Note: the PDK is modified. The flow below ran on ASAP7 with modified .lib files, in which the cells' delays, pin capacitances and power were randomly rescaled. The results are therefore not those of the original ASAP7. The other PDK files (.lef, .gds, wire RC) are unchanged.

**config.mk**
```make
export PLATFORM = asap7
export DESIGN_NAME = mips_program_loader_flat
export DESIGN_NICKNAME = d
export VERILOG_FILES = /design/src/rtl/mips_program_loader_if.sv /design/src/rtl/mips_program_loader.sv /design/src/flat_wrapper.sv
export SDC_FILE = /design/constraint.sdc
export NUM_CORES = 1
export LEC_CHECK = 0
export ABC_AREA = 1
export BUFFER_PORTS_ARGS = -buffer_cell BUFx2_ASAP7_75t_R
export CAP_MARGIN = 20
export CORE_MARGIN = 1.2
export CORE_UTILIZATION = 55
export CORNER = TC
export DETAILED_ROUTE_END_ITERATION = 12
export GPL_TIMING_DRIVEN = 1
export HOLD_SLACK_MARGIN = 10.0
export PLACE_DENSITY = 0.85
export REMOVE_ABC_BUFFERS = 1
export SYNTH_ARGS = -nofsm -noshare
export SYNTH_HDL_FRONTEND = slang
export SYNTH_SLANG_ARGS = --single-unit
export TC_NLDM_LIB_FILES = /design/modified/asap7sc7p5t_AO_RVT_TT_nldm_211120.lib /design/modified/asap7sc7p5t_INVBUF_RVT_TT_nldm_220122.lib /design/modified/asap7sc7p5t_OA_RVT_TT_nldm_211120.lib /design/modified/asap7sc7p5t_SIMPLE_RVT_TT_nldm_211120.lib /design/modified/asap7sc7p5t_SEQ_RVT_TT_nldm_220123.lib
```
**constraint.sdc**
```tcl
# times in ps, capacitances in fF
create_clock -name clk -period 540 [get_ports clk]
set_clock_uncertainty 5 [all_clocks]
set_input_delay 108 -clock clk [delete_from_list [all_inputs] [get_ports clk]]
set_output_delay 108 -clock clk [all_outputs]
set_load 1 [all_outputs]
```
**src/rtl/mips_program_loader_if.sv**
```systemverilog
// Instruction-field stream feeding the MIPS program loader.
// The producer drives the decoded fields plus valid/last and the loader answers with ready.
interface mips_program_loader_if;
    logic        valid;
    logic        ready;
    logic [2:0]  op;
    logic [4:0]  rs;
    logic [4:0]  rt;
    logic [4:0]  rd;
    logic [5:0]  funct;
    logic [15:0] imm;
    logic        last;

    modport master (
        output valid, op, rs, rt, rd, funct, imm, last,
        input  ready
    );

    modport slave (
        input  valid, op, rs, rt, rd, funct, imm, last,
        output ready
    );
endinterface

```
**src/rtl/mips_program_loader.sv**
```systemverilog
// MIPS program loader: packs decoded instruction fields into 32-bit MIPS words
// and writes them to consecutive instruction-memory addresses, keeping the core
// held off until the whole program is in memory.
module mips_program_loader #(
    parameter int ADDR_W = 8
) (
    input  logic              clk,
    input  logic              rst,
    input  logic              i_start,
    mips_program_loader_if.slave s_in,
    output logic              o_imem_we,
    output logic [ADDR_W-1:0] o_imem_addr,
    output logic [31:0]       o_imem_wdata,
    output logic              o_cpu_hold,
    output logic              o_done,
    output logic              o_err,
    output logic [ADDR_W:0]   o_count
);

    typedef enum logic [2:0] {
        S_IDLE,
        S_LOAD,
        S_WRITE,
        S_DONE,
        S_ERR
    } state_t;

    localparam logic [ADDR_W-1:0] LAST_ADDR = '1;
    localparam logic [ADDR_W-1:0] ADDR_ONE  = ADDR_W'(1);
    localparam logic [ADDR_W:0]   CNT_ONE   = (ADDR_W + 1)'(1);

    state_t            r_state;
    state_t            w_nextState;
    logic [ADDR_W-1:0] r_addr;
    logic [ADDR_W:0]   r_count;
    logic [31:0]       r_wdata;
    logic              r_last;

    logic              w_accept;
    logic              w_legal;
    logic              w_clear;
    logic [31:0]       w_encoded;

    // Fields are taken only while loading; ops 5..7 have no encoding.
    assign w_accept = (r_state == S_LOAD) && s_in.valid;
    assign w_legal  = (s_in.op <= 3'd4);
    assign w_clear  = i_start &&
                      ((r_state == S_IDLE) || (r_state == S_DONE) || (r_state == S_ERR));

    // Pack the incoming fields into the opcode layout the core's decoder expects (shamt always 0).
    always_comb begin
        w_encoded = 32'h0000_0000;
        case (s_in.op)
            3'd0:    w_encoded = {6'b000000, s_in.rs, s_in.rt, s_in.rd, 5'b00000, s_in.funct};
            3'd1:    w_encoded = {6'b100011, s_in.rs, s_in.rt, s_in.imm};
            3'd2:    w_encoded = {6'b101011, s_in.rs, s_in.rt, s_in.imm};
            3'd3:    w_encoded = {6'b000100, s_in.rs, s_in.rt, s_in.imm};
            3'd4:    w_encoded = {6'b001000, s_in.rs, s_in.rt, s_in.imm};
            default: w_encoded = 32'h0000_0000;
        endcase
    end

    // Next-state logic: a write always follows an accepted legal word, and the
    // last slot of memory without a last flag is treated as overflow.
    always_comb begin
        w_nextState = r_state;
        case (r_state)
            S_IDLE:  if (i_start) w_nextState = S_LOAD;
            S_LOAD: begin
                if (w_accept) begin
                    w_nextState = w_legal ? S_WRITE : S_ERR;
                end
            end
            S_WRITE: begin
                if (r_last) begin
                    w_nextState = S_DONE;
                end else if (r_addr == LAST_ADDR) begin
                    w_nextState = S_ERR;
                end else begin
                    w_nextState = S_LOAD;
                end
            end
            S_DONE:  if (i_start) w_nextState = S_LOAD;
            S_ERR:   if (i_start) w_nextState = S_LOAD;
            default: w_nextState = S_IDLE;
        endcase
    end

    // State register.
    always_ff @(posedge clk or posedge rst) begin
        if (rst) begin
            r_state <= S_IDLE;
        end else begin
            r_state <= w_nextState;
        end
    end

    // Address/count bookkeeping and capture of the encoded word for the following write cycle.
    always_ff @(posedge clk or posedge rst) begin
        if (rst) begin
            r_addr  <= '0;
            r_count <= '0;
            r_wdata <= 32'h0000_0000;
            r_last  <= 1'b0;
        end else begin
            if (w_clear) begin
                r_addr  <= '0;
                r_count <= '0;
            end else if (r_state == S_WRITE) begin
                r_addr  <= r_addr + ADDR_ONE;
                r_count <= r_count + CNT_ONE;
            end
            if (w_accept && w_legal) begin
                r_wdata <= w_encoded;
                r_last  <= s_in.last;
            end
        end
    end

    assign s_in.ready   = (r_state == S_LOAD);
    assign o_imem_we    = (r_state == S_WRITE);
    assign o_imem_addr  = r_addr;
    assign o_imem_wdata = r_wdata;
    assign o_cpu_hold   = (r_state != S_DONE);
    assign o_done       = (r_state == S_DONE);
    assign o_err        = (r_state == S_ERR);
    assign o_count      = r_count;

endmodule

```
**src/flat_wrapper.sv**
```systemverilog
// flat-port wrapper written by rule: the top's interface ports become plain ports
module mips_program_loader_flat 
#(
    parameter int ADDR_W = 8
)
  (clk, rst, i_start, o_imem_we, o_imem_addr, o_imem_wdata, o_cpu_hold, o_done, o_err, o_count, s_in_valid, s_in_op, s_in_rs, s_in_rt, s_in_rd, s_in_funct, s_in_imm, s_in_last, s_in_ready);
  mips_program_loader_if s_in_i ();
  input  logic clk;
  input  logic rst;
  input  logic i_start;
  output logic o_imem_we;
  output logic [ADDR_W-1:0] o_imem_addr;
  output logic [31:0] o_imem_wdata;
  output logic o_cpu_hold;
  output logic o_done;
  output logic o_err;
  output logic [ADDR_W:0] o_count;
  input wire logic [$bits(s_in_i.valid)-1:0] s_in_valid;
  input wire logic [$bits(s_in_i.op)-1:0] s_in_op;
  input wire logic [$bits(s_in_i.rs)-1:0] s_in_rs;
  input wire logic [$bits(s_in_i.rt)-1:0] s_in_rt;
  input wire logic [$bits(s_in_i.rd)-1:0] s_in_rd;
  input wire logic [$bits(s_in_i.funct)-1:0] s_in_funct;
  input wire logic [$bits(s_in_i.imm)-1:0] s_in_imm;
  input wire logic [$bits(s_in_i.last)-1:0] s_in_last;
  output wire logic [$bits(s_in_i.ready)-1:0] s_in_ready;
  assign s_in_i.valid = s_in_valid;
  assign s_in_i.op = s_in_op;
  assign s_in_i.rs = s_in_rs;
  assign s_in_i.rt = s_in_rt;
  assign s_in_i.rd = s_in_rd;
  assign s_in_i.funct = s_in_funct;
  assign s_in_i.imm = s_in_imm;
  assign s_in_i.last = s_in_last;
  assign s_in_ready = s_in_i.ready;
  mips_program_loader #(.ADDR_W(ADDR_W)) u_core (.clk(clk), .rst(rst), .i_start(i_start), .s_in(s_in_i), .o_imem_we(o_imem_we), .o_imem_addr(o_imem_addr), .o_imem_wdata(o_imem_wdata), .o_cpu_hold(o_cpu_hold), .o_done(o_done), .o_err(o_err), .o_count(o_count));
endmodule
```
**asap7_excerpts/config.mk**
```make
# Some lines of asap7/config.mk
# A value set with ?= is a default, which the design's own settings replace.
export DONT_USE_CELLS          = *x1p*_ASAP7* *xp*_ASAP7*
export DONT_USE_CELLS          += SDF* ICG*
export MIN_ROUTING_LAYER       ?= M2
export MIN_CLK_ROUTING_LAYER   ?= M4
export MAX_ROUTING_LAYER       ?= M7
```
**asap7_excerpts/tech.lef**
```lef
# Some lines of asap7/lef/asap7_tech_1x_201209.lef
LAYER M1
  TYPE ROUTING ;
  DIRECTION VERTICAL ;
  PITCH 0.036 ;
  WIDTH 0.018 ;
END M1
LAYER M2
  TYPE ROUTING ;
  DIRECTION HORIZONTAL ;
  WIDTH 0.018 ;
  PITCH 0.045 0.036 ;
END M2
LAYER M3
  TYPE ROUTING ;
  DIRECTION VERTICAL ;
  PITCH 0.036 ;
  WIDTH 0.018 ;
END M3
LAYER M4
  TYPE ROUTING ;
  DIRECTION HORIZONTAL ;
  PITCH 0.048 ;
  WIDTH 0.024 ;
END M4
LAYER M5
  TYPE ROUTING ;
  DIRECTION VERTICAL ;
  PITCH 0.048 ;
  WIDTH 0.024 ;
END M5
LAYER M6
  TYPE ROUTING ;
  DIRECTION HORIZONTAL ;
  PITCH 0.064 ;
  WIDTH 0.032 ;
END M6
LAYER M7
  TYPE ROUTING ;
  DIRECTION VERTICAL ;
  PITCH 0.064 ;
  WIDTH 0.032 ;
  TYPE ROUTING ;
  DIRECTION VERTICAL ;
END M7
# Some lines of asap7/lef/asap7sc7p5t_28_R_1x_220121a.lef
SITE asap7sc7p5t
  CLASS CORE ;
  SIZE 0.054 BY 0.270 ;
END asap7sc7p5t
```
**asap7_excerpts/setRC.tcl**
```tcl
# Some lines of asap7/setRC.tcl
# Resistance in kohm and capacitance in fF, per um of wire. Final timing uses extracted values instead.
set_layer_rc -layer M2 -resistance 4.62311E-02 -capacitance 1.84542E-01
set_layer_rc -layer M3 -resistance 3.63251E-02 -capacitance 1.53955E-01
set_layer_rc -layer M4 -resistance 2.03083E-02 -capacitance 1.89434E-01
set_layer_rc -layer M5 -resistance 1.93005E-02 -capacitance 1.71593E-01
set_layer_rc -layer M6 -resistance 1.18619E-02 -capacitance 1.76146E-01
set_layer_rc -layer M7 -resistance 1.25311E-02 -capacitance 1.47030E-01
set_wire_rc -signal -resistance 3.23151E-02 -capacitance 1.73323E-01
set_wire_rc -clock -resistance 5.13971E-02 -capacitance 1.44549E-01
```
**asap7_excerpts/modified/cells.lib**
```liberty
/* modified .lib (not the original values) */
/* An excerpt, not the whole library; the values are the modified ones that the flow read. Cells:
   for some kinds of gate, the type with the most instances after synthesis (run 1). It also covers
   part of the worst setup path after synthesis (run 1). Some of that path's arcs have their delay
   table, with only the index points near the path's slews and loads. Of an arc's conditions, only
   those that set its delay on the path are kept. The other tables are samples, cut to their first
   index points. Units and nominal conditions, the same in each file, are given once. Other cells,
   attributes and tables are omitted. */
/* /design/modified/asap7sc7p5t_AO_RVT_TT_nldm_211120.lib (modified) */
library (asap7sc7p5t_AO_RVT_TT_nldm_211120) {
  delay_model : table_lookup;
  capacitive_load_unit (1,ff);
  leakage_power_unit : "1pW";
  time_unit : "1ps";
  voltage_unit : "1V";
  nom_voltage : 0.7;
  lu_table_template (delay_template_7x7_x1) {
    variable_1 : input_net_transition;
    variable_2 : total_output_net_capacitance;
  }
  cell (AO21x1_ASAP7_75t_R) {
    area : 0.08748;
    leakage_power () {
      value : 128.613;
    }
    pin (Y) {
      direction : output;
      function : "(A1 * A2) + (B)";
      timing () {
        related_pin : "A1";
        timing_sense : positive_unate;
        timing_type : combinational;
        cell_rise (delay_template_7x7_x1) {
          index_1 ("5, 10, 20");
          index_2 ("0.72, 1.44");
          values ( \
            "33.1521, 39.6591", \
            "35.355, 41.8588", \
            "39.4014, 45.912" \
          );
        }
      }
    }
    pin (A1) {
      direction : input;
      capacitance : 0.461501;
    }
    pin (A2) {
      direction : input;
      capacitance : 0.473117;
    }
    pin (B) {
      direction : input;
      capacitance : 0.473712;
    }
  }
}
/* /design/modified/asap7sc7p5t_INVBUF_RVT_TT_nldm_220122.lib (modified) */
library (asap7sc7p5t_INVBUF_RVT_TT_nldm_211120) {
  lu_table_template (delay_template_7x7_x1) {
    variable_1 : input_net_transition;
    variable_2 : total_output_net_capacitance;
  }
  power_lut_template (power_template_7x7_x1) {
    variable_1 : input_transition_time;
    variable_2 : total_output_net_capacitance;
  }
  cell (BUFx2_ASAP7_75t_R) {
    area : 0.0729;
    leakage_power () {
      value : 109.141;
    }
    pin (Y) {
      direction : output;
      function : "A";
    }
    pin (A) {
      direction : input;
      capacitance : 0.416738;
    }
  }
  cell (BUFx6f_ASAP7_75t_R) {
    area : 0.1458;
    pin (Y) {
      direction : output;
      function : "A";
      timing () {
        related_pin : "A";
        timing_sense : positive_unate;
        timing_type : combinational;
        cell_fall (delay_template_7x7_x1) {
          index_1 ("5, 10, 20");
          index_2 ("2.88, 5.76");
          values ( \
            "18.0756, 20.6389", \
            "20.1618, 22.7273", \
            "24.2369, 26.7659" \
          );
        }
      }
    }
    pin (A) {
      direction : input;
      capacitance : 0.938239;
    }
  }
  cell (INVx1_ASAP7_75t_R) {
    area : 0.04374;
    leakage_power () {
      value : 34.2764;
    }
    pin (Y) {
      direction : output;
      function : "!A";
      internal_power () {
        related_pin : "A";
        rise_power (power_template_7x7_x1) {
          index_1 ("5, 10");
          index_2 ("0.72, 1.44, 2.88");
          values ( \
            "0.187227, 0.192126, 0.195435", \
            "0.179005, 0.183627, 0.185042" \
          );
        }
      }
    }
    pin (A) {
      direction : input;
      capacitance : 0.564134;
    }
  }
  cell (INVx3_ASAP7_75t_R) {
    area : 0.0729;
    pin (Y) {
      direction : output;
      function : "!A";
      timing () {
        related_pin : "A";
        timing_sense : negative_unate;
        timing_type : combinational;
        cell_fall (delay_template_7x7_x1) {
          index_1 ("20, 40, 80, 160");
          index_2 ("1.44, 2.88, 5.76");
          values ( \
            "8.72151, 11.4273, 15.5691", \
            "11.3377, 15.103, 20.7897", \
            "14.6406, 19.8898, 27.8001", \
            "18.7753, 25.925, 36.8501" \
          );
        }
      }
    }
    pin (A) {
      direction : input;
      capacitance : 1.60784;
    }
  }
}
/* /design/modified/asap7sc7p5t_OA_RVT_TT_nldm_211120.lib (modified) */
library (asap7sc7p5t_OA_RVT_TT_nldm_211120) {
  lu_table_template (delay_template_7x7_x1) {
    variable_1 : input_net_transition;
    variable_2 : total_output_net_capacitance;
  }
  power_lut_template (power_template_7x7_x1) {
    variable_1 : input_transition_time;
    variable_2 : total_output_net_capacitance;
  }
  cell (OAI21x1_ASAP7_75t_R) {
    area : 0.11664;
    leakage_power () {
      value : 194.718;
    }
    pin (Y) {
      direction : output;
      function : "(!A1 * !A2) + (!B)";
      timing () {
        related_pin : "A2";
        timing_sense : negative_unate;
        timing_type : combinational;
        cell_rise (delay_template_7x7_x1) {
          index_1 ("5, 10");
          index_2 ("5.76, 11.52");
          values ( \
            "38.0387, 66.3513", \
            "39.8367, 68.143" \
          );
        }
      }
      timing () {
        related_pin : "B";
        timing_sense : negative_unate;
        timing_type : combinational;
        when : "(!A1 * A2)";
        cell_fall (delay_template_7x7_x1) {
          index_1 ("10, 20");
          index_2 ("1.44, 2.88");
          values ( \
            "15.0908, 20.4493", \
            "19.058, 24.6037" \
          );
        }
      }
      internal_power () {
        related_pin : "B";
        when : "(!A1 * A2)";
        rise_power (power_template_7x7_x1) {
          index_1 ("5, 10");
          index_2 ("0.72, 1.44, 2.88");
          values ( \
            "0.404619, 0.408965, 0.415948", \
            "0.392833, 0.400704, 0.403565" \
          );
        }
      }
    }
    pin (A1) {
      direction : input;
      capacitance : 0.800928;
    }
    pin (A2) {
      direction : input;
      capacitance : 0.685798;
    }
    pin (B) {
      direction : input;
      capacitance : 0.900497;
    }
  }
}
/* /design/modified/asap7sc7p5t_SIMPLE_RVT_TT_nldm_211120.lib (modified) */
library (asap7sc7p5t_SIMPLE_RVT_TT_nldm_211120) {
  lu_table_template (delay_template_7x7_x1) {
    variable_1 : input_net_transition;
    variable_2 : total_output_net_capacitance;
  }
  cell (AND3x1_ASAP7_75t_R) {
    area : 0.08748;
    leakage_power () {
      value : 84.6384;
    }
    pin (Y) {
      direction : output;
      function : "(A * B * C)";
      timing () {
        related_pin : "B";
        timing_sense : positive_unate;
        timing_type : combinational;
        cell_fall (delay_template_7x7_x1) {
          index_1 ("10, 20");
          index_2 ("0.72, 1.44, 2.88");
          values ( \
            "17.0145, 19.7957, 24.8791", \
            "20.5486, 23.336, 28.4268" \
          );
        }
      }
    }
    pin (A) {
      direction : input;
      capacitance : 0.495394;
    }
    pin (B) {
      direction : input;
      capacitance : 0.464533;
    }
    pin (C) {
      direction : input;
      capacitance : 0.463924;
    }
  }
  cell (NAND2x1_ASAP7_75t_R) {
    area : 0.08748;
    leakage_power () {
      value : 71.1637;
    }
    pin (Y) {
      direction : output;
      function : "(!A) + (!B)";
      timing () {
        related_pin : "A";
        timing_sense : negative_unate;
        timing_type : combinational;
        cell_rise (delay_template_7x7_x1) {
          index_1 ("5, 10");
          index_2 ("0.72, 1.44");
          values ( \
            "19.6127, 25.2151", \
            "22.8548, 28.6411" \
          );
        }
      }
    }
    pin (A) {
      direction : input;
      capacitance : 0.910968;
    }
    pin (B) {
      direction : input;
      capacitance : 0.911105;
    }
  }
  cell (NOR2x1_ASAP7_75t_R) {
    area : 0.08748;
    leakage_power () {
      value : 105.861;
    }
    pin (Y) {
      direction : output;
      function : "(!A * !B)";
    }
    pin (A) {
      direction : input;
      capacitance : 0.771047;
    }
    pin (B) {
      direction : input;
      capacitance : 0.783229;
    }
  }
  cell (NOR2x2_ASAP7_75t_R) {
    area : 0.1458;
    pin (Y) {
      direction : output;
      function : "(!A * !B)";
      timing () {
        related_pin : "B";
        timing_sense : negative_unate;
        timing_type : combinational;
        cell_rise (delay_template_7x7_x1) {
          index_1 ("20, 40");
          index_2 ("1.44, 2.88, 5.76");
          values ( \
            "18.6423, 24.015, 32.6816", \
            "23.734, 30.7435, 41.9235" \
          );
        }
      }
    }
    pin (A) {
      direction : input;
      capacitance : 1.48671;
    }
    pin (B) {
      direction : input;
      capacitance : 1.57914;
    }
  }
  cell (TIEHIx1_ASAP7_75t_R) {
    area : 0.04374;
    leakage_power () {
      value : 0.920675;
    }
    pin (H) {
      direction : output;
      function : "1";
    }
  }
  cell (XOR2x2_ASAP7_75t_R) {
    area : 0.16038;
    leakage_power () {
      value : 248.867;
    }
    pin (Y) {
      direction : output;
      function : "(A * !B) + (!A * B)";
      timing () {
        related_pin : "A";
        timing_sense : positive_unate;
        timing_type : combinational;
        when : "!B";
        cell_rise (delay_template_7x7_x1) {
          index_1 ("5, 10");
          index_2 ("1.44, 2.88, 5.76");
          values ( \
            "32.2523, 37.7221, 47.0965", \
            "33.9412, 39.4073, 48.7816" \
          );
        }
      }
    }
    pin (A) {
      direction : input;
      capacitance : 0.782711;
    }
    pin (B) {
      direction : input;
      capacitance : 0.826226;
    }
  }
}
/* /design/modified/asap7sc7p5t_SEQ_RVT_TT_nldm_220123.lib (modified) */
library (asap7sc7p5t_SEQ_RVT_TT_nldm_220123) {
  lu_table_template (delay_template_7x7) {
    variable_1 : input_net_transition;
    variable_2 : total_output_net_capacitance;
  }
  power_lut_template (passive_power_template_7x1) {
    variable_1 : input_transition_time;
  }
  cell (DFFASRHQNx1_ASAP7_75t_R) {
    area : 0.37908;
    leakage_power () {
      value : 354.923;
    }
    pin (QN) {
      direction : output;
      function : "IQN";
      timing () {
        related_pin : "CLK";
        timing_sense : non_unate;
        timing_type : rising_edge;
        cell_rise (delay_template_7x7) {
          index_1 ("5, 10");
          index_2 ("1.44, 2.88, 5.76");
          values ( \
            "88.0973, 101.402, 123.41", \
            "90.7851, 104.099, 126.108" \
          );
        }
      }
    }
    pin (CLK) {
      direction : input;
      capacitance : 0.374948;
      internal_power () {
        when : "(!D * !RESETN * !SETN * !QN)";
        rise_power (passive_power_template_7x1) {
          index_1 ("5, 10, 20");
          values ( \
            "0.304396, 0.301083, 0.29552" \
          );
        }
      }
    }
    pin (D) {
      direction : input;
      capacitance : 0.45496;
    }
    pin (RESETN) {
      direction : input;
      capacitance : 0.59923;
    }
    pin (SETN) {
      direction : input;
      capacitance : 0.874355;
    }
    ff (IQN,IQNN) {
      clear : "!SETN";
      clocked_on : "CLK";
      next_state : "!D";
      preset : "!RESETN";
    }
  }
}
```
(results with the modified .lib)
### Yosys cells after proc, flatten, opt, wreduce, memory -nomap -nowiden

Index checks and enable logic that the tools add are counted.

* memory bits (read-only): 0
* output and inout bits: 54
* bits in latches: 0
* memories kept: 0
* RAM bits: 0
* register bits: 53
* word-level logic and storage cells: 41

* $mul: 0
* order comparisons: 1
* bitwise operators: 0
* equality and inequality tests: 12
* $add $sub $neg: 2
* reduce and logical (&&, ||, !) cells: 10
* div/mod/pow operators: 0
* shifts and indexed selects: 0
* mux-type cells: 11

Operators with widths (count)
* case mux 32 bit (5 select lines): 1
* 2-to-1 mux 9 bit: 2
* 2-to-1 mux 8 bit: 2
* 2-to-1 mux 3 bit: 5
* equality test 3 x 2 -> 1 bit, second input constant: 4
* adder 9 x 1 -> 9 bit, second input constant: 1
* case mux 3 bit (3 select lines): 1
* adder 8 x 1 -> 8 bit, second input constant: 1
* equality test 8 bit, second input constant: 1
* equality test 3 x 1 -> 1 bit, second input constant: 2
* equality test 3 bit, second input constant: 2
* logical NOT 3 bit: 2
* != test 2 x 1 -> 1 bit, second input constant: 2
* less-or-equal comparator 3 bit, second input constant: 1
* logical AND 1 bit: 3
* != test 3 x 2 -> 1 bit, second input constant: 1
* OR reduction 3 bit: 1
* logical OR 1 bit: 2
* AND reduction 2 bit: 1
* nonzero test 2 bit: 1

### Longest topological paths before layout

Gate-level depths: netlist (run 1).

* depth after elaboration: 5
* mapped depth: 8

### Worst setup path after synthesis (run 1)

Ideal clock, no wire load.

* path kind: flip-flop to flip-flop
* from: reg u_core.r_state[1]
* to: reg u_core.r_count[7], in the netlist u_core.o_count[7]
* slack: 205.1 ps
* clock period less this slack: 334.9 ps
* path buffers: 2
* arrival: 289.6 ps
* setup time: 40.3 ps
* stages on the path, launching flop included: 8
* required time: 494.7 ps
* cells stage by stage: DFFASRHQNx1 > INVx3 > AND3x1 > BUFx6f > OAI21x1 > BUFx6f > OAI21x1 > NOR2x2

* word-level cells in the longest chain between the ends: 5
* elaborated cells between the ends (all ways): 9

RTL lines
* start, declared: RTL line mips_program_loader.sv:32 `state_t r_state;`
* start signal, assigned: RTL line mips_program_loader.sv:94 `r_state <= w_nextState;`
* equality test 3 x 2 -> 1 bit *
* net o_done: RTL line flat_wrapper.sv:15 `output logic o_done;`
* logical OR 1 bit * (2 in a row): RTL line mips_program_loader.sv:48 `((r_state == S_IDLE) || (r_state == S_DONE) || (r_state == S_ERR));`
* logical AND 1 bit *: RTL line mips_program_loader.sv:47 `assign w_clear = i_start &&`
* 2-to-1 mux 9 bit / nonzero test 2 bit (equally long branches)
* end signal, assigned: RTL line mips_program_loader.sv:111 `r_count <= r_count + CNT_ONE;`
* end, declared: RTL line mips_program_loader.sv:35 `logic [ADDR_W:0] r_count;`

Mark *: on every way through the listed nets, which the timed path passes. The rest lies on a longest branch.
A chain may end at the register's enable or synchronous reset.

### Worst setup path in the final report (run 1)

* from: reg u_core.r_state[1]
* to: out o_imem_we

* word-level cells in the longest chain between the ends: 1

RTL lines
* equality test 3 x 2 -> 1 bit: RTL line mips_program_loader.sv:121 `assign o_imem_we = (r_state == S_WRITE);`
* end, declared: RTL line flat_wrapper.sv:11 `output logic o_imem_we;`

Every way passes these cells.

### Cells and area after synthesis (run 1), for the excerpt's cell types

Instances and area
* INVx1: count 82, area 3.587 µm²
* OAI21x1: count 60, area 6.998 µm²
* DFFASRHQNx1: count 50, area 18.954 µm²
* AND3x1: count 33, area 2.887 µm²
* NAND2x1: count 29, area 2.537 µm²
* NOR2x1: count 17, area 1.487 µm²
* AO21x1: count 13, area 1.137 µm²
* BUFx2: count 8, area 0.583 µm²
* BUFx6f: count 4, area 0.583 µm²
* XOR2x2: count 2, area 0.321 µm²
* NOR2x2: count 2, area 0.292 µm²
* INVx3: count 2, area 0.146 µm²
* TIEHIx1: count 1, area 0.044 µm²
* types not in the excerpt (12): count 46, area 4.607 µm²
* all cells: count 349, area 44.163 µm²

### Slew, load and delay along the worst setup path after synthesis (run 1)

Ideal clock, no wire load.

* path kind: flip-flop to flip-flop
* launch clock arrival: 0.0 ps

Arc by arc
* DFFASRHQNx1: timing arc CLK->QN, edges rise->rise, input slew 0.0 ps, output load 3.92 fF, arc delay 106.6 ps, output arrival 106.6 ps
* INVx3: timing arc A->Y, edges rise->fall, input slew 74.8 ps, output load 1.40 fF, arc delay 14.1 ps, output arrival 120.7 ps
* AND3x1: timing arc B->Y, edges fall->fall, input slew 17.2 ps, output load 0.94 fF, arc delay 20.4 ps, output arrival 141.1 ps
* BUFx6f: timing arc A->Y, edges fall->fall, input slew 11.4 ps, output load 3.03 fF, arc delay 20.9 ps, output arrival 162.0 ps
* OAI21x1: timing arc A2->Y, edges fall->rise, input slew 9.3 ps, output load 8.07 fF, arc delay 50.9 ps, output arrival 212.9 ps
* BUFx6f: timing arc A->Y, edges rise->rise, input slew 96.2 ps, output load 6.82 fF, arc delay 41.9 ps, output arrival 254.8 ps
* OAI21x1: timing arc B->Y, edges rise->fall, input slew 19.3 ps, output load 1.57 fF, arc delay 19.3 ps, output arrival 274.1 ps
* NOR2x2: timing arc B->Y, edges fall->rise, input slew 22.8 ps, output load 0.45 fF, arc delay 15.5 ps, output arrival 289.6 ps

* arrival: 289.6 ps
* required time: 494.7 ps
* slack: 205.1 ps

(results with the modified .lib)
==> reports/results.ini, run 1 <==
[power]
p_seq_share_pct = 38.9
intPower_mw = 0.326
power_density_nw_per_um2 = 8810
vdd_drop_max_v = 0.00229
p_sw_share_pct = 31.2
leakagePower_nw = 38.3
p_comb_share_pct = 49.7
p_switching_mw = 0.148
p_clk_share_pct = 11.4

[cts]
cts_buffers = 5
clock_latency_ps = 59
cts_resized = 0
cts.sinks = 50
path_clk_slew_ps = 44
cts_max_level = 2
root_buffer = BUFx2
clockBufferDepth = 2
cts_tree = done
ctsHoldBuffers = 0
cts_setup_buffers = 0

[detailed_routing]
wl_um = 834
final_antenna_net_count = 0
wl_per_cell_um = 1.52
vias_per_cell = 5.90
drt_first_iter_violations = 90
dr.pass1.iters = 2
vias = 3243
drc_errors = 0

[die]
die-area_sq_um = 129
core_region_area_sq_um = 77.0
die_width_um = 11.4
initial_utilization_pct = 57.4
fp.dieH_um = 11.4
rows = 32
pin_count = 99

[sta]
setup_viol = 0
finalHoldViolations = 0
slew_violations = 0
fmax_mhz = 2200
period_minus_slack_ps = 455
post-route-period-util_pct = 84.3
rsz0062_at_grt = false
whs_ps = 51.2
worst_pin_slew_ps = 204
tns_ps = 0
slew_headroom_pct = 36.1

[layout]
final_cell_mix = BUFx2, INVx1, OAI21x1, DFFASRHQNx1, TIEHIx1
regArea_sq_um = 19.0
antenna_cells = 0
mostFrequentLayoutCell = BUFx2
nets = 530
fill_cells = 460
area_growth_pct = 22.1
drive_above_1_share_pct = 29.4
stdcell_count = 550
multi_input_area_sq_um = 19.1

[logic_synthesis]
synth_ff_type = DFFASRHQNx1
netlist_area_sq_um = 44.2
ys_warn_count = 1
synthArstFlopShare_pct = 100
ys_seq_area_share_pct = 42.9
synth-seq-cells = 50
synthCells = 349
netlist-cell-type-count = 25
syn_avg_cell_area_sq_um = 0.127

[worst_hold_path]
hold_depth = 3
hold_class = in2reg
min-delay-start = s_in_rd[3]
worstHoldEndpoint = u_core.o_imem_wdata[14]

[critical_path]
worst_path_largest_cell_delay_ps = 133
r2r_start = u_core.r_state[0]
endpoint_kind = output port
cp_data_required_time_ps = 427
r2r_end = u_core.o_imem_wdata[0]
path_max_fanout = 20
arrival_ps = 342
cp_cell_sequence = INVx3 -> AND3x1 -> BUFx2
cp.buffers_inverters = 2
path_class = reg2out
r2r_setup_slack_ps = 157
rr_worst_depth = 6
worst_path_max_delay_cell = DFFASRHQNx1
worstSetupStartpointType = flip-flop
critical-path-top-delay-family = flip-flops

[place]
place_inst = 542
hpwl_um = 663
finalWeightedCongestion = 0.549
io_buffers = 97

[job]
drv_cap = 0

[outcome]
status = finished clean

[global_routing]
overflow = 0
grt_pass1_vias = 3221
grt_pass1_wl_um = 1390
grt_start_max_net_pins = 51
grt.total_usage_pct = 8.27

[stage by stage]
step,total power [mW],util [%],setup slack (ps),instance area (sq um)
2_1_floorplan,0.338,-,191,44.4
3_3_place_gp,0.423,69.2,169,53.3
3_5_place_dp,0.427,69.2,162,53.3
4_1_cts,0.479,70.0,84.0,53.9
5_1_grt,0.496,70.0,66.5,53.9
6_report,0.475,70.0,84.6,53.9
[worst max-delay path by stage]
stage / start / end / slack, ps / depth (start not counted)
6_report: u_core.r_state[1] / o_imem_we / 85 / 3
4_1_cts: u_core.r_state[1] / o_imem_we / 84 / 3
3_5_place_dp: u_core.r_state[1] / u_core.o_imem_addr[4] / 162 / 6
5_1_grt: u_core.r_state[1] / o_imem_we / 66 / 3
3_3_place_gp: s_in_op[1] / u_core.o_imem_wdata[7] / 169 / 6
2_1_floorplan: u_core.r_state[1] / u_core.o_imem_addr[4] / 191 / 6
[sequential cells by signal, indices dropped and copies added (netlist names)]
| register | cells |
|---|---|
| u_core.o_imem_wdata | 29 |
| u_core.o_count | 9 |
| u_core.o_imem_addr | 8 |
| u_core.r_state | 3 |
| u_core.r_last | 1 |
[power by group through the flow]
stage               clock network [mW]  registers, mW  logic [mW]
floorplan                            0          0.186       0.152
detailed placement                   0          0.189       0.238
finish                          0.0540          0.185       0.236
global route                    0.0580          0.187       0.250
global placement                     0          0.188       0.235
CTS                             0.0550          0.185       0.239
[routing by layer]
layer  track usage [%]  up-vias  share of wire [%]  routed length, um
M7                   0        -                  0                  0
M6                   0        0                  0                  0
M5                3.32        0                6.0                 50
M4                3.94       59                 13                110
M3                16.8      207                 49                405
M2                16.5     1693                 32                267
M1                   -     1284                  -                  -
[cell families (layout without fill, tap and decap cells)]
kind of cell           after synthesis  count (layout)  synth area share, %
AO/OA/AOI/OAI                       78              78                 19.8
XOR/XNOR                             2               2                0.726
buffers and inverters              106             194                 13.6
flip-flops                          50              50                 42.9
other                                2              51                0.198
AND/OR/NAND/NOR                    111             111                 22.7
[cell usage after synthesis, types with 3 or more instances]
library cell / instances / area share (%)
NAND2x1: 29 / 5.7
BUFx6f: 4 / 1.3
INVx1: 82 / 8.1
OAI21x1: 60 / 16
AND4x1: 5 / 1.2
AND3x1: 33 / 6.5
AND2x2: 23 / 4.6
AO21x1: 13 / 2.6
AOI21x1: 3 / 0.79
DFFASRHQNx1: 50 / 43
BUFx3: 3 / 0.59
INVx2: 4 / 0.53
NOR2x1: 17 / 3.4
BUFx2: 8 / 1.3
[area by class of cell]
cell class	count	share of cell area [%]
Tie cell	51	4.14
Multi-Input combinational cell	191	35.4
Clock buffer	7	1.03
Sequential cell	50	35.2
Clock inverter	1	0.108
Tap cell	64	3.46
Timing Repair Buffer	97	13.1
Inverter	89	7.57
[worst reg2reg max path: cells and delay by family (launching register included)]
family | cells | stage delay [ps]
and+or+nand+nor | 3 | 164
DFF | 1 | 129
AOI/OAI and AO/OA | 1 | 22
buffers and inverters | 2 | 59
Note: power is estimated with default switching activity, not from simulation.
==> run 2: changes to the inputs <==
--- a/config.mk
+++ b/config.mk
@@ -5,16 +5,16 @@
 export SDC_FILE = /design/constraint.sdc
 export NUM_CORES = 1
 export LEC_CHECK = 0
-export ABC_AREA = 1
+export ABC_AREA = 0
 export BUFFER_PORTS_ARGS = -buffer_cell BUFx2_ASAP7_75t_R
 export CAP_MARGIN = 20
 export CORE_MARGIN = 1.2
-export CORE_UTILIZATION = 55
+export CORE_UTILIZATION = 52
 export CORNER = TC
 export DETAILED_ROUTE_END_ITERATION = 12
 export GPL_TIMING_DRIVEN = 1
 export HOLD_SLACK_MARGIN = 10.0
-export PLACE_DENSITY = 0.85
+export PLACE_DENSITY = 0.82
 export REMOVE_ABC_BUFFERS = 1
 export SYNTH_ARGS = -nofsm -noshare
 export SYNTH_HDL_FRONTEND = slang
==> constraint.sdc (replaced) <==
# times in ps, capacitances in fF
create_clock -name clk -period 470 [get_ports clk]
set_clock_uncertainty 5 [all_clocks]
set_input_delay 94 -clock clk [delete_from_list [all_inputs] [get_ports clk]]
set_output_delay 94 -clock clk [all_outputs]
set_load 1 [all_outputs]
(results with the modified .lib)
==> run 2 against run 1 <==
  * Utilization decreased by 2.0 points
  * Critical path type unchanged
  * Area after synthesis decreased by 9.5%
  * Combinational power increased by 23%
  * Clock power increased by 71%
  * Final area decreased by 8.2%
==> reports/results.ini, run 2 <==
[die]
pin_count = 99  ; unchanged
die_width_um = 11.2  ; -1.7%
core_region_area_sq_um = 72.8  ; -5.5%
fp.dieH_um = 11.2  ; -1.7%
initial_utilization_pct = 54.9  ; -2.4 points
rows = 31  ; -3.1%
die-area_sq_um = 125  ; -3.4%

[detailed_routing]
drc_errors = 0  ; unchanged
vias_per_cell = 6.11  ; +3.6%
drt_first_iter_violations = 53  ; -41%
dr.pass1.iters = 3  ; +1
wl_um = 820  ; -1.7%
wl_per_cell_um = 1.66  ; +9.7%
final_antenna_net_count = 0  ; unchanged
vias = 3013  ; -7.1%

[layout]
antenna_cells = 0  ; unchanged
nets = 475  ; -10%
final_core_util_pct = 68.0  ; -2.0 points
drive_above_1_share_pct = 38.1  ; +8.6 points
largest_reg_flops = 29  ; unchanged
area_growth_pct = 23.9
stdcell_count = 493  ; -10%
final_cell_mix = BUFx2, INVx1, DFFASRHQNx1, TIEHIx1, AO21x1
mostFrequentLayoutCell = BUFx2
final_area_sq_um = 49.5  ; -8.2%

[logic_synthesis]
synthTopCellsByArea = DFFASRHQNx1, AO21x1, AND3x1
ys_seq_area_share_pct = 47.4  ; +4.5 points
synth_compound_area_share_pct = 17.4  ; -2.3 points
synthSimpleGateAreaFrac_pct = 18.3  ; -4.5 points
synthArstFlopShare_pct = 100  ; unchanged
synth_xor_area_share_pct = 2.92  ; +2.2 points
netlist-cell-type-count = 26  ; +4.0%
synth_comb_area_leader = simple AND/OR/NAND/NOR gates
yosys.area_share.adder_pct = 0  ; unchanged
synth_common_cells = INVx1, DFFASRHQNx1, AO21x1
synth_top_area_share_pct = 47.4  ; +4.5 points
synthCells = 307  ; -12%
synth-seq-cells = 50  ; unchanged
netlist_area_sq_um = 40.0  ; -9.5%
ys_warn_count = 1  ; unchanged
yosysMostFrequentCell = INVx1
syn_avg_cell_area_sq_um = 0.130  ; +2.9%
synth_ff_type = DFFASRHQNx1
yosysTopAreaCell = DFFASRHQNx1

[sta]
setup_viol = 0  ; unchanged
slew_violations = 0  ; unchanged
post-route-period-util_pct = 95.0
finalHoldViolations = 0  ; unchanged
whs_ps = 39.5  ; -11.7 ps
slew_headroom_pct = 39.7  ; +3.6 points
fmax_mhz = 2240
rsz0062_at_grt = false
postLayoutSetupSlackWorst_ps = 23.7  ; -60.9 ps
worst_pin_slew_ps = 193  ; -11.4 ps
tns_ps = 0  ; unchanged
period_minus_slack_ps = 446

[critical_path]
critical-path-top-delay-family = flip-flops
cp_data_required_time_ps = 371  ; -56 ps
path_class = reg2out
endpoint_kind = output port
worst_path_max_delay_cell = DFFASRHQNx1
path_max_fanout = 8  ; -60%
cp_cell_sequence = INVx3 -> OR3x1 -> INVx1 -> BUFx2
cp.buffers_inverters = 3  ; +1
arrival_ps = 347  ; +5 ps
worst_path_largest_cell_delay_ps = 144  ; +11 ps
worstSetupStartpointType = flip-flop

[job]
drv_cap = 0  ; unchanged

[global_routing]
top_usage_layer = M3
grt.total_usage_pct = 7.96  ; -0.31 points
m3_usage_pct = 16.4  ; -0.43 points
grt_start_max_net_pins = 51  ; unchanged
overflow = 0  ; unchanged
m2_usage_pct = 15.8  ; -0.72 points
grt_pass1_wl_um = 1290  ; -6.9%
m4_usage_pct = 2.94  ; -1.0 points
grt_pass1_vias = 2853  ; -11%

[power]
power_density_nw_per_um2 = 12000  ; +37%
power_mw = 0.595  ; +25%
leakagePower_nw = 34.9  ; -8.7%
vdd_drop_max_v = 0.00400  ; +74%

[place]
placed_area_sq_um = 48.5  ; -9.1%
hpwl_um = 635  ; -4.2%
finalWeightedCongestion = 0.513  ; -6.6%
io_buffers = 97  ; unchanged
place_inst = 484  ; -11%
dpl_worst_slack_ps = 46.9  ; -115 ps

[cts]
ctsHoldBuffers = 0  ; unchanged
clock_latency_ps = 61  ; +2 ps
clockBufferDepth = 2  ; unchanged
cts_tree = done
cts_max_level = 2  ; unchanged
root_buffer = BUFx2
cts_buffers = 5  ; unchanged
cts.sinks = 50  ; unchanged
path_clk_slew_ps = 43  ; about the same

[outcome]
status = finished clean

[worst_hold_path]
hold_class = in2reg

-- run 2: cell types whose count changed after synthesis, moves of 5 or more --
| cell | before | now |
|---|---|---|
| OR2x2 | 0 | 7 |
| INVx1 | 82 | 56 |
| AO21x1 | 13 | 45 |
| NOR2x1 | 17 | 3 |
| BUFx3 | 3 | 8 |
| OAI21x1 | 60 | 5 |
| AND2x2 | 23 | 18 |
| NAND2x1 | 29 | 8 |
| BUFx2 | 8 | 25 |
| OA21x2 | 1 | 15 |
| OR3x1 | 0 | 10 |
-- run 2: area by class of cell --
| cell class | count | area [sq um] |
|---|---|---|
| Fill cell | 444 | 23.3 |
| Sequential cell | 50 | 19.0 |
| Multi-Input combinational cell | 162 | 15.4 |
| Timing Repair Buffer | 103 | 7.60 |
| Inverter | 57 | 2.54 |
| Tie cell | 51 | 2.23 |
| Tap cell | 62 | 1.81 |
| Clock buffer | 7 | 0.875 |
| Clock inverter | 1 | 0.0729 |
-- run 2: layer usage --
layer	routed length, um	share of wire, %
M2	263	32
M3	406	50
M4	79	9.6
M5	70	8.5
M6	0	0
M7	0	0
-- run 2: worst register-to-register path, stage by stage, from the launching register on --
cell	delay [ps]
DFFASRHQNx1	123
INVx1	45
AND4x1	76
NAND2x1	37
BUFx3	43
AO21x1	54
OA21x2	25
-- run 2: final timing paths --
path / cells after the start / slack [ps] / endpoint / from
min in group asynchronous: 2 / 43 / u_core.o_imem_wdata[19] / rst
worst max register to register: 6 / 64 / u_core.o_imem_wdata[27] / u_core.r_state[0]
max in group asynchronous: 2 / 369 / u_core.o_imem_wdata[0] / rst
worst min-delay path: 2 / 40 / u_core.r_last / s_in_last
worst min register to register: 2 / 97 / u_core.o_count[7] / u_core.o_count[7]
worst max-delay path: 4 / 24 / o_imem_we / u_core.r_state[2]
-- run 2: where the power goes --
part	switching (mW)	leakage [nW]	internal, mW
clock network	0.0338	0.952	0.0588
logic	0.105	23.9	0.186
registers	0.0178	10.1	0.195
total	0.156	34.9	0.439
-- run 2: timing repair --
action                                  CTS  global route
hold endpoints to repair                  0             0
endpoints found under the setup margin    0             1
gates resized for setup                   0             0
setup buffers                             0             1
-- run 2: kinds of logic (layout without fill, tap and decap cells) --
| family | after synthesis | count (layout) |
|---|---|---|
| other cells | 2 | 51 |
| simple gates | 82 | 82 |
| flops | 50 | 50 |
| xor+xnor | 7 | 7 |
| buf+inv | 93 | 168 |
| compound gates | 73 | 73 |
==> run 3: changes to the inputs <==
--- a/config.mk
+++ b/config.mk
@@ -15,8 +15,10 @@
 export GPL_TIMING_DRIVEN = 1
 export HOLD_SLACK_MARGIN = 10.0
 export PLACE_DENSITY = 0.82
+export RECOVER_POWER = 100
 export REMOVE_ABC_BUFFERS = 1
 export SYNTH_ARGS = -nofsm -noshare
 export SYNTH_HDL_FRONTEND = slang
 export SYNTH_SLANG_ARGS = --single-unit
 export TC_NLDM_LIB_FILES = /design/modified/asap7sc7p5t_AO_RVT_TT_nldm_211120.lib /design/modified/asap7sc7p5t_INVBUF_RVT_TT_nldm_220122.lib /design/modified/asap7sc7p5t_OA_RVT_TT_nldm_211120.lib /design/modified/asap7sc7p5t_SIMPLE_RVT_TT_nldm_211120.lib /design/modified/asap7sc7p5t_SEQ_RVT_TT_nldm_220123.lib
+export TNS_END_PERCENT = 1
(results with the modified .lib)
==> run 3 against run 2 <==
  * The run now ends with max-slew violations unresolved
  * Register-to-register slack lost 40 ps
  * Routed wire length is the same
  * Combinational power is essentially flat
  * Fmax is essentially flat
  * Clock power is essentially flat
  * Non-clock buffer count is the same
  * Final cell count is the same
  * Utilization shrank 0.12 points
  * Power shrank 0.34%
  * Via count grew 0.13%
  * Sequential share of layout area grew 0.068 points
  * Clock-buffer cell count is the same
  * Highest routed layer unchanged
==> reports/results.ini, run 3 (same netlist as run 2, synthesis figures left out) <==
[place]
finalWeightedCongestion = 0.513  ; unchanged
dpl_worst_slack_ps = 46.9  ; unchanged
io_buffers = 97  ; unchanged
place_inst = 484  ; unchanged
placed_area_sq_um = 48.5  ; unchanged
hpwl_um = 635  ; unchanged

[layout]
largest_reg_flops = 29  ; unchanged
final_core_util_pct = 67.9  ; -0.12 points
drive_above_1_share_pct = 37.4  ; -0.70 points
area_growth_pct = 23.7
final_cell_mix = BUFx2, INVx1, DFFASRHQNx1, TIEHIx1, AO21x1
nets = 475  ; unchanged
stdcell_count = 493  ; unchanged
mostFrequentLayoutCell = BUFx2
final_area_sq_um = 49.4  ; -0.18%
antenna_cells = 0  ; unchanged

[cts]
clockBufferDepth = 2  ; unchanged
cts_max_level = 2  ; unchanged
clock_latency_ps = 61  ; about the same
ctsHoldBuffers = 0  ; unchanged
root_buffer = BUFx2
cts_buffers = 5  ; unchanged
cts_setup_buffers = 0  ; unchanged
cts.sinks = 50  ; unchanged
cts_resized = 0  ; unchanged
path_clk_slew_ps = 43  ; about the same
cts_tree = done

[die]
fp.dieH_um = 11.2  ; unchanged
core_region_area_sq_um = 72.8  ; unchanged
pin_count = 99  ; unchanged
initial_utilization_pct = 54.9  ; unchanged
rows = 31  ; unchanged
die-area_sq_um = 125  ; unchanged
die_width_um = 11.2  ; unchanged

[critical_path]
endpoint_kind = output port
path_class = reg2out
r2r_setup_slack_ps = 24  ; -40 ps
arrival_ps = 347  ; about the same
rr_worst_depth = 4  ; -2
worstSetupStartpointType = flip-flop
path_max_fanout = 8  ; unchanged
cp_data_required_time_ps = 371  ; about the same

[global_routing]
overflow = 0  ; unchanged
grt.total_usage_pct = 7.96  ; unchanged
grt_start_max_net_pins = 51  ; unchanged
grt_pass1_wl_um = 1290  ; unchanged
grt_pass1_vias = 2853  ; unchanged

[sta]
rsz0062_at_grt = false
period_minus_slack_ps = 446  ; +0.0127 ps
setup_viol = 0  ; unchanged
postLayoutSetupSlackWorst_ps = 23.6  ; -0.0127 ps
whs_ps = 39.5  ; -0.00850 ps
slew_headroom_pct = -16.2  ; -56 points
worst_pin_slew_ps = 372  ; +179 ps
slew_violations = 51  ; +51
finalHoldViolations = 0  ; unchanged
fmax_mhz = 2240  ; about the same
tns_ps = 0  ; unchanged
post-route-period-util_pct = 95.0  ; about the same

[power]
power_density_nw_per_um2 = 12000  ; -0.16%
vdd_drop_max_v = 0.00402  ; +0.43%
power_mw = 0.593  ; -0.34%
leakagePower_nw = 34.7  ; -0.63%

[detailed_routing]
final_antenna_net_count = 0  ; unchanged
wl_um = 820  ; unchanged
vias = 3017  ; +0.13%
drt_first_iter_violations = 53  ; unchanged
drc_errors = 0  ; unchanged
wl_per_cell_um = 1.66  ; unchanged
vias_per_cell = 6.12  ; +0.13%
dr.pass1.iters = 3  ; unchanged

[worst_hold_path]
hold_class = in2reg
hold_depth = 2  ; unchanged

[outcome]
violations = max-slew violations
status = finished with violations

[job]
drv_cap = 0  ; unchanged

## run 3: cell types whose count changed in the layout (fill, tap and decap cells not counted)
cell,before,now
AO21x2,3,1
BUFx3,6,3
AO21x1,45,47
INVx2,1,0
INVx1,55,56
BUFx2,103,106
## run 3: area by class of cell
class                      count  area, sq um
clock buffer                   7        0.875
clock inverter                 1       0.0729
fill                         449         23.3
inverter                      57         2.52
multi-input combinational    162         15.4
sequential                    50         19.0
tap                           62         1.81
tie                           51         2.23
timing repair buffer         103         7.55
## run 3: critical path, cell delays in order, from the launching register on
cell,delay (ps)
DFFASRHQNx1,144
INVx3,22
OR3x1,54
INVx1,33
BUFx2,32
## run 3: path summary, 6_finish.rpt
path                                           endpoint              start
worst max-delay path                          o_imem_we  u_core.r_state[2]
worst min-delay path                      u_core.r_last          s_in_last
worst max register to register    u_core.o_imem_addr[6]  u_core.r_state[2]
worst min register to register        u_core.o_count[7]  u_core.o_count[7]
max in group asynchronous        u_core.o_imem_wdata[0]                rst
min in group asynchronous       u_core.o_imem_wdata[19]                rst
## run 3: power by group
part           switching (mW)  internal (mW)  total, mW  leakage, nW
logic                   0.104          0.184      0.288         23.6
registers              0.0178          0.195      0.213         10.1
clock network          0.0338         0.0588     0.0926        0.952
## run 3: layer usage
layer	GRT usage (%)	vias up	wire, um
M1	-	1149	-
M2	15.8	1594	263
M3	16.4	205	404
M4	2.94	69	79
M5	3.84	0	71
M6	0	0	0
M7	0	-	0
